<file path="src/rtl/text_pkg.sv">
// Shared widths and FSM state type for the text-to-word packing path.
package text_pkg;

   localparam int unsigned CHAR_W         = 8;
   localparam int unsigned WORD_W         = 24;
   localparam int unsigned CHARS_PER_WORD = 3;

   typedef enum logic {
      FILL = 1'b0,
      HOLD = 1'b1
   } pack_state_t;

endpackage

</file>
<file path="src/rtl/char_packer_hold_timer.sv">
// 8-bit loadable down-counter; stops at zero and flags it.
module hold_timer (
   input  logic       clk,
   input  logic       reset,
   input  logic       load,
   input  logic       en,
   input  logic [7:0] load_val,
   output logic       zero
);

   logic [7:0] count;

   always_ff @(posedge clk) begin
      if (reset) begin
         count <= '0;
      end else if (load) begin
         count <= load_val;
      end else if (en && (count != '0)) begin
         count <= count - 8'd1;
      end
   end

   assign zero = (count == '0);

endmodule

</file>
<file path="src/rtl/char_packer.sv">
// Packs up to three characters into a 24-bit word and holds it on the
// channel for HOLD_CYCLES cycles; short final words are padded with PAD_CHAR.
module char_packer
   import text_pkg::*;
#(
   parameter int unsigned        HOLD_CYCLES = 15,
   parameter logic [CHAR_W-1:0]  PAD_CHAR    = 8'h00
) (
   input  logic              clk,
   input  logic              reset,
   input  logic [CHAR_W-1:0] char_in,
   input  logic              char_valid,
   input  logic              char_last,
   output logic              char_ready,
   output logic [WORD_W-1:0] word_out,
   output logic              word_valid,
   output logic              word_last,
   output logic              busy
);

   localparam logic [7:0] HOLD_LOAD = 8'(HOLD_CYCLES - 1);
   localparam logic [1:0] FULL_IDX  = 2'(CHARS_PER_WORD - 1);

   pack_state_t       state;
   pack_state_t       state_next;
   logic [1:0]        fill_cnt;
   logic [CHAR_W-1:0] char_buf [CHARS_PER_WORD];
   logic [WORD_W-1:0] word_next;
   logic              accept;
   logic              word_done;
   logic              timer_load;
   logic              timer_en;
   logic              timer_zero;

   hold_timer u_hold_timer (
      .clk      (clk),
      .reset    (reset),
      .load     (timer_load),
      .en       (timer_en),
      .load_val (HOLD_LOAD),
      .zero     (timer_zero)
   );

   always_ff @(posedge clk) begin
      if (reset) begin
         state <= FILL;
      end else begin
         state <= state_next;
      end
   end

   always_comb begin
      state_next = state;
      accept     = 1'b0;
      word_done  = 1'b0;
      timer_load = 1'b0;
      timer_en   = 1'b0;
      unique case (state)
         FILL: begin
            accept = char_valid;
            if (char_valid && ((fill_cnt == FULL_IDX) || char_last)) begin
               word_done  = 1'b1;
               timer_load = 1'b1;
               state_next = HOLD;
            end
         end
         HOLD: begin
            timer_en = 1'b1;
            if (timer_zero) begin
               state_next = FILL;
            end
         end
         default: state_next = FILL;
      endcase
   end

   assign char_ready = (state == FILL);
   assign busy       = (state == HOLD) || (fill_cnt != '0);

   // Slots below the fill count come from the buffer, the current slot from
   // char_in, and anything beyond it is padding.
   always_comb begin
      int unsigned fill_n;
      word_next = '0;
      fill_n    = 32'(fill_cnt);
      for (int unsigned i = 0; i < CHARS_PER_WORD; i++) begin
         if (i < fill_n) begin
            word_next[i*CHAR_W +: CHAR_W] = char_buf[i[1:0]];
         end else if (i == fill_n) begin
            word_next[i*CHAR_W +: CHAR_W] = char_in;
         end else begin
            word_next[i*CHAR_W +: CHAR_W] = PAD_CHAR;
         end
      end
   end

   always_ff @(posedge clk) begin
      if (reset) begin
         fill_cnt   <= '0;
         char_buf   <= '{default: '0};
         word_out   <= '0;
         word_valid <= 1'b0;
         word_last  <= 1'b0;
      end else begin
         if (word_done) begin
            word_out  <= word_next;
            word_last <= char_last;
            fill_cnt  <= '0;
         end else if (accept) begin
            char_buf[fill_cnt] <= char_in;
            fill_cnt           <= fill_cnt + 2'd1;
         end
         word_valid <= (state_next == HOLD);
      end
   end

endmodule

</file>
<file path="config.mk">
export PLATFORM = ihp-sg13g2
export DESIGN_NAME = char_packer
export DESIGN_NICKNAME = d
export VERILOG_FILES = /design/src/rtl/text_pkg.sv /design/src/rtl/char_packer_hold_timer.sv /design/src/rtl/char_packer.sv
export SDC_FILE = /design/constraint.sdc
export NUM_CORES = 1
export LEC_CHECK = 0
export ABC_AREA = 1
export BUFFER_PORTS_ARGS = -buffer_cell sg13g2_buf_4
export CAP_MARGIN = 20
export CORE_MARGIN = 17
export CORE_UTILIZATION = 57
export DETAILED_ROUTE_END_ITERATION = 12
export PLACE_DENSITY = 0.81
export SKIP_LAST_GASP = 1
export SLEW_MARGIN = 30
export SYNTH_ARGS = -nofsm -noshare
export SYNTH_HDL_FRONTEND = slang
export SYNTH_HIERARCHICAL = 1
export SYNTH_SLANG_ARGS = --single-unit
</file>
<file path="constraint.sdc">
create_clock -name clk -period 1.3 [get_ports clk]
set_input_delay 0.13 -clock clk [delete_from_list [all_inputs] [get_ports clk]]
set_output_delay 0.13 -clock clk [all_outputs]
set_load 0.05 [all_outputs]
</file>
Word-level counts from Yosys, hierarchy flattened
Index checks and enable logic that the tools add are counted.

Add/subtract/negate cells: 2. Magnitude comparators: 5. Equality and inequality tests: 3. Multiplexer cells: 17. Bitwise gates (word level): 3. Reductions and logical operators: 12.

Operators with widths (number): 8-bit 2-to-1 mux (7); 24-bit bitwise mux (1); 8-bit demux with 2-bit select (1); 8-bit zero test (1); 4-bit 2-to-1 mux (2); 8-bit nonzero test (1); 8-bit by 1-bit subtractor with 8-bit output, second input constant (1); 1-bit 2-to-1 mux (5); 1-bit by 2-bit less-than comparator with 1-bit output, first input constant (2); 2-bit nonzero test (2); 3-bit greater-or-equal comparator, second input constant (1); 1-bit logical AND (3); 3-bit by 1-bit less-than comparator with 1-bit output, second input constant (1); 2-bit NOT with 3-bit output (1); 2-bit by 1-bit adder with 2-bit output, second input constant (1); 1-bit by 2-bit equality test with 1-bit output, first input constant (1); 2-bit equality test, first input constant (1); 2-bit equality test, second input constant (1); 2-bit zero test (1); 1-bit logical OR (2); 2-bit less-than comparator, first input constant (1); 1-bit NOT (2); 1-bit case mux with 2 select lines (1); 2-bit AND reduction (1); 2-bit OR reduction (1).

Register bits: 60. Word-level logic and storage cells: 51.

Logic depth before layout (Yosys ltp)
Gate-level depths: netlist of the first run.

Word-level depth: 7. Gate-level depth with buffers: 10.

By module
The synthesis of the first run kept the hierarchy.

By module, submodules not included: char_packer (times used 1, cells an instance 268, area each 4118.4 um^2, sequential area each 2155.5 um^2); hold_timer (times used 1, cells an instance 76, area each 945.3 um^2, sequential area each 391.9 um^2).

Least setup slack after synthesis of the first run
OpenSTA, ideal clock, no wires.

Path type: register to register. Start point: register, netlist name word_valid. End point: register u_hold_timer.count[1]. Setup time: 0.123 ns. Arrival time: 1.217 ns. Data required time: 1.177 ns. Slack: -0.041 ns. Cell stages (with the launch flop): 9. Buffers on the path: 2. Clock period less this slack: 1.341 ns. Cells stage by stage: dfrbpq_1 -> nor2_2 -> nand2_1 -> nand2_2 -> buf_8 -> inv_2 -> buf_1 -> nand3_1 -> a21oi_1.

RTL lines: to (signal assigned) (RTL line char_packer_hold_timer.sv:17) `count <= load_val;`; to (signal assigned) (RTL line char_packer_hold_timer.sv:19) `count <= count - 8'd1;`; to (decl) (RTL line char_packer_hold_timer.sv:11) `logic [7:0] count;`.

Final worst setup path of the first run
Start point: register u_hold_timer.count[1]. End point: register u_hold_timer.count[0].

Cells in the longest elaborated chain, start to end: 2.

RTL lines: 8-bit nonzero test (RTL line char_packer_hold_timer.sv:18) `end else if (en && (count != '0)) begin`; 1-bit logical AND (RTL line char_packer_hold_timer.sv:18).

Every way passes these cells. A chain may end at the register's enable or synchronous reset.

==> run metrics, run 1 <==
GP Congestion=0.4679; max-fanout violation count=0; Final Power=approximately 3.7 mW; Antenna Violating Nets Remaining=0; Routed WL=9.302 mm; share of layout cells above drive strength 1=between 10% and 20%; Pwr Density=583.9 nW/um^2; DP HPWL=7.308 mm; PnR worst setup slack=roughly 0.11 ns; fin. max-slew vios=0; DR pass1 iterations=4; library cells used by synthesis=26; vias after detailed routing=~2500; Die Width=128.3 um; RSZ-0062 raised after global routing=true; clock net sink count=52; Post-route DRC=0; Initial Util=59.64%; largest net degree at the start of global routing=9; Placeable Area=between 8000 and 9000 sq um; Hold/Removal Path Class=in2reg; Max Freq=~840 MHz; fin cells=480; design area=roughly 6300 sq um; most frequent CP cell=nand3_1; Die Height=about 130 um; Clock Pin Slew Worst Setup and Hold Paths=roughly 0.05 ns; kind of critical path=reg2reg; Worst-Margin Slew=roughly 0.24 ns; worst slack at placement=0.06530 ns; Port Buffers=39; Multi-input gate area=about 2100 sq um; Largest stage delay, worst path=roughly 0.2 ns; skew final=0.007153 ns; setup_tns=0 ns; Peak supply drop=approximately 0.0078 V; first-iteration detailed-routing DRC count=between 100 and 150; Worst setup SP type=register; leakage power=170.1 nW; hold_buf cts=0; dpl cell area=6067 sq um; first-pass GRT wire length=~15 mm; Critical Path RT=approximately 1.4 ns; # Taps=0; most frequent cells in the layout=nand2_1 (73), tiehi (55), dfrbpq_1 (50); # rows=24; slowest CP cell=dfrbpq_1; die area=approximately 16000 sq um; mean post-synth cell area=between 10 and 15 sq um; Avg WL per Cell=between 15 and 20 um; worst rel slew slack=roughly nine tenths; routed wl Metal4=338 um; commonest non-fill, non-tap cell in the layout=nand2_1; minimum clock period=around 1.2 ns; Critical Path Fanout Max=7; status=finished clean; Diodes inserted=0; post-synthesis sequential element count=52; final hold vios=0; DR WL Metal3=3.866 mm; crit path cell chain=nor2_2 > nand3_1 > nor3_2 > nand3_1 > nand2_2 > buf_1 > nand2_1 > nor2b_1 > nor2_1; GRT Residual Overflow=0; synthesized cell area=between 5000 and 6000 sq um; final setup violation count=0; fillers=399; DR vias/cell=5.177; post-synthesis cell count=~340; Top Metal Used=Metal4; crit end category=register; CTS root buffer=buf_4; Yosys warning total=4; vias in the first global route=between 2000 and 2500; Skew-Pair Late Insertion Delay=0.24 ns; I/O Pins=40; DP Cell Count=roughly 450; GRT Overall Usage=about 8.0%; final core occ=roughly three quarters; WHS=between 0.03 and 0.04 ns; max-cap violations=0; sequential share of the synthesized area=between 50% and 60%; FF+latch area=approximately 2600 sq um; CTS Buffer Depth=2; CTS tree=built; initial antenna violation count=0; synthesis-to-layout area growth=25.04%; Buf/Inv on CP=1; wl on Metal2=about 5 mm; Final #Nets=487; CP arrival=about 1.3 ns; crit share post-route=91.53%; cts bufs inserted=9; Top delay family on crit path=simple AND/OR/NAND/NOR gates; CTS HTree Levels=3
==> power by group <==
group          switching, mW  internal, mW
Sequential            0.0462          2.31
Clock                  0.360         0.291
Combinational          0.420         0.269
==> worst paths after layout <==
check,start,endpoint,slack [ns],cells after the start
setup reg to reg,u_hold_timer/count[1],u_hold_timer/count[0],0.11,9
hold reg to reg,u_hold_timer/count[3],u_hold_timer/count[3],0.31,2
setup / recovery,u_hold_timer/count[1],u_hold_timer/count[0],0.11,9
hold / removal,reset,word_valid,0.04,2
==> layout make-up <==
type / instances / share of cell area (%)
clock buffers: 12 / 2.407
clock inverters: 4 / 0.3438
inverters: 37 / 3.381
multi-input cells: 236 / 32.98
flip-flops and latches: 52 / 40.29
tie cells: 60 / 6.877
repair buffers: 79 / 13.72
==> layer usage <==
metal,GRT usage [%],vias up
Metal3,11.72,56
Metal1,-,1357
Metal4,0,0
Metal5,0,-
Metal2,21.46,1072
==> synth_stat cells, drive strengths merged <==
cell type  number  area share (%)
nand2b          9             2.5
dfrbpq         52              50
nand2          77              11
nor3           16             3.3
a22oi           7             1.5
buf            16             3.8
nand3          10             1.8
nor2b          24             4.3
a21oi          14             2.5
inv            37             4.2
xnor2           2            0.57
o21ai          25             4.5
tiehi           2            0.29
nand3b          1            0.25
nand4          16             3.4
tielo           1            0.14
nor2           35             5.3
==> kinds of logic (layout without fill, tap and decap cells) <==
family	Yosys count	in the layout	synth area share, %
xor+xnor	2	2	0.5733
other cells	3	60	0.4300
simple gates	188	188	32.18
flops	52	52	50.31
buf+inv	53	132	8.026
compound gates	46	46	8.487
==> flip-flops by register name, indices dropped and copies added (netlist names) <==
name                count
word_out               24
word_valid              1
char_buf               16
u_hold_timer/count      8
word_last               1
fill_cnt                2
==> repair_timing <==
item,CTS,global route
endpoints found under the setup margin,0,20
setup buffers,0,11
resized for setup,0,2
(Power assumes the default switching activity.)
==> run 2, diff against run 1 <==
CORE_UTILIZATION = 56   (was 57)
PLACE_DENSITY = 0.8   (was 0.81)
SYNTH_HIERARCHICAL = not set   (was 1)
==> run 2 against run 1 <==
Net effect:
- power is 7.0% lower
- final cell count shrank 21%
- critical path depth unchanged
- final area is 10% lower
- critical path type unchanged
- hold slack improved by 0.0079 ns
- first-iteration DRC count is 2.9% lower
- sequential cell count unchanged
- register-to-register slack about the same
- via count decreased by 17%
- largest cell class unchanged
- highest routed layer is now Metal5
- synthesized area shrank 9.7%
- fmax is 0.12% higher
- combinational power down 26%
- largest power group unchanged
==> run metrics, run 2 <==
Routed WL=between 8 and 9 mm; # rows=23; largest net degree at the start of global routing=9; # Taps=0; CP arrival=between 1 and 1.5 ns; Final #Nets=between 300 and 400; first-pass GRT wire length=around 13 mm; max-cap violations=0; final hold vios=0; Hold/Removal Path Class=in2reg; initial antenna violation count=0; Skew-Pair Late Insertion Delay=approximately 0.23 ns; Max Freq=841.5 MHz; Diodes inserted=0; Pwr Density=just over 600 nW/um^2; fillers=slightly below 400; largest cells by area after synthesis=dfrbpq_1 (56%), o21ai_1 (6.9%), a21oi_1 (6.5%); most frequent cells in the layout=dfrbpq_1 (52), tiehi (52), buf_4 (48); worst rel slew slack=between 80% and 90%; sequential share of the synthesized area=between 50% and 60%; post-synthesis cell count=263; final core occ=approximately 73%; GP Congestion=~0.50; DR vias/cell=approximately 5.4; RSZ-0062 raised after global routing=false; routed wl Metal4=a little over 300 um; Worst-Margin Slew=between 0.3 and 0.4 ns; Worst Hold Depth=2; final setup violation count=0; kind of critical path=reg2reg; Worst setup SP type=register; count leader, synth=dfrbpq_1; Antenna Violating Nets Remaining=0; Avg WL per Cell=21.39 um; wl on Metal2=between 4 and 5 mm; largest registers=word_out x24, char_buf x16, u_hold_timer.count x8; Yosys warning total=1; Most flops, register=word_out; fin cells=381; leakage power=162.0 nW; ys flop type=dfrbpq_1; Clock Pin Slew Worst Setup and Hold Paths=0.05 ns; vias in the first global route=between 2000 and 2500; Synth top area share=between 50% and 60%; first-iteration detailed-routing DRC count=100; cts bufs inserted=9; crit end category=register; crit share post-route=slightly above 90%; clock net sink count=52; Critical Path Fanout Max=8; CTS tree=built; minimum clock period=1.188 ns; DP Cell Count=366; Initial Util=58.59%; DR pass1 iterations=4; post-synth top area cell=dfrbpq_1; WHS=roughly 0.044 ns; status=finished clean; CTS Buffer Depth=2; Critical Path RT=between 1 and 1.5 ns; DR WL Metal3=3.490 mm; fin. max-slew vios=0; GRT Overall Usage=roughly 7.6%; post-synthesis sequential element count=52; GRT Residual Overflow=0; Peak supply drop=approximately 0.0046 V; setup_tns=0 ns; Port Buffers=39; die area=15470 sq um; Post-route DRC=0; Die Width=124.4 um; skew final=~0.0041 ns; mean post-synth cell area=17.39 sq um; max reg flops=24; library cells used by synthesis=27; max-fanout violation count=0; CTS root buffer=buf_4; share of layout cells above drive strength 1=between 10% and 20%; Die Height=124.4 um; hold_buf cts=0; Post-synth top cells=dfrbpq_1 (52), o21ai_1 (35), a21oi_1 (33), nor2_1 (29), inv_1 (22); Placeable Area=slightly below 8000 sq um; CTS HTree Levels=3; DP HPWL=6.501 mm; I/O Pins=40; vias after detailed routing=roughly 2100; synthesized cell area=between 4000 and 5000 sq um; synthesis-to-layout area growth=24.29%; Worst R2R Path Depth=9
[run 2: changes by cell type in the layout (fill, tap and decap cells not counted), moves of 14 or more]
cell	previous run	this run
a21oi_1	14	33
a21oi_2	0	14
nand2_1	73	15
nand4_1	16	1
nor2b_1	24	8
[run 2: what timing repair did]
| action | 4_1_cts | 5_1_grt |
|---|---|---|
| endpoints found under the setup margin | 0 | 2 |
| setup buffers | 0 | 2 |
| resized for setup | 0 | 1 |
[run 2: final timing paths]
path / slack, ns / end / start
hold reg to reg: 0.29 / u_hold_timer.count[7] / u_hold_timer.count[7]
setup / recovery: 0.11 / word_out[7] / word_valid
setup reg to reg: 0.11 / word_out[7] / word_valid
hold / removal: 0.04 / word_out[16] / reset
[run 2: cell families after synthesis]
| family | Yosys count | synth area share [%] |
|---|---|---|
| flops | 52 | 55.72 |
| xor+xnor | 4 | 1.270 |
| compound gates | 98 | 21.74 |
| simple gates | 68 | 12.22 |
| buf+inv | 40 | 8.890 |
| other cells | 1 | 0.1588 |
[run 2: routing by layer]
metal	GRT usage (%)	up-vias	share of wire (%)
Metal4	0	4	3.8
Metal5	0	-	0.61
Metal3	11.40	56	43
Metal2	20.16	891	53
Metal1	-	1113	-
[run 2: report_power, final]
group	internal (mW)	total, mW	switching [mW]
Sequential	2.28	2.32	0.0390
Combinational	0.180	0.509	0.329
Clock	0.265	0.608	0.343
Total	2.73	3.44	0.712
[run 2: metrics by stage]
stage,setup slack [ns],power (mW),area (sq um)
after CTS,0.08486,3.454,5665
after floorplan,0.04443,2.700,4942
after detailed placement,0.1014,2.855,5512
final,0.1116,3.438,5683
after global routing,0.01732,3.573,5683
after global placement,0.1770,2.842,5512
[run 2: worst max-delay path, stage by stage, from the launching register on]
cell and delay [ns]:
dfrbpq_1 0.21, inv_4 0.04, nand2_2 0.05, inv_1 0.04, nand2_1 0.05, nor2b_2 0.26
inv_16 0.06, buf_1 0.15, o21ai_1 0.15, a21oi_2 0.05
[run 2: final cells by class]
| class | instances | area [sq um] | share of cell area, % |
|---|---|---|---|
| Clock buffer | 9 | 130.6 | 2.299 |
| Inverter | 25 | 172.4 | 3.033 |
| Clock inverter | 4 | 21.77 | 0.3831 |
| Sequential cell | 52 | 2547 | 44.83 |
| Multi-Input combinational cell | 170 | 1615 | 28.42 |
| Tie cell | 52 | 377.4 | 6.641 |
| Timing Repair Buffer | 69 | 818.3 | 14.40 |
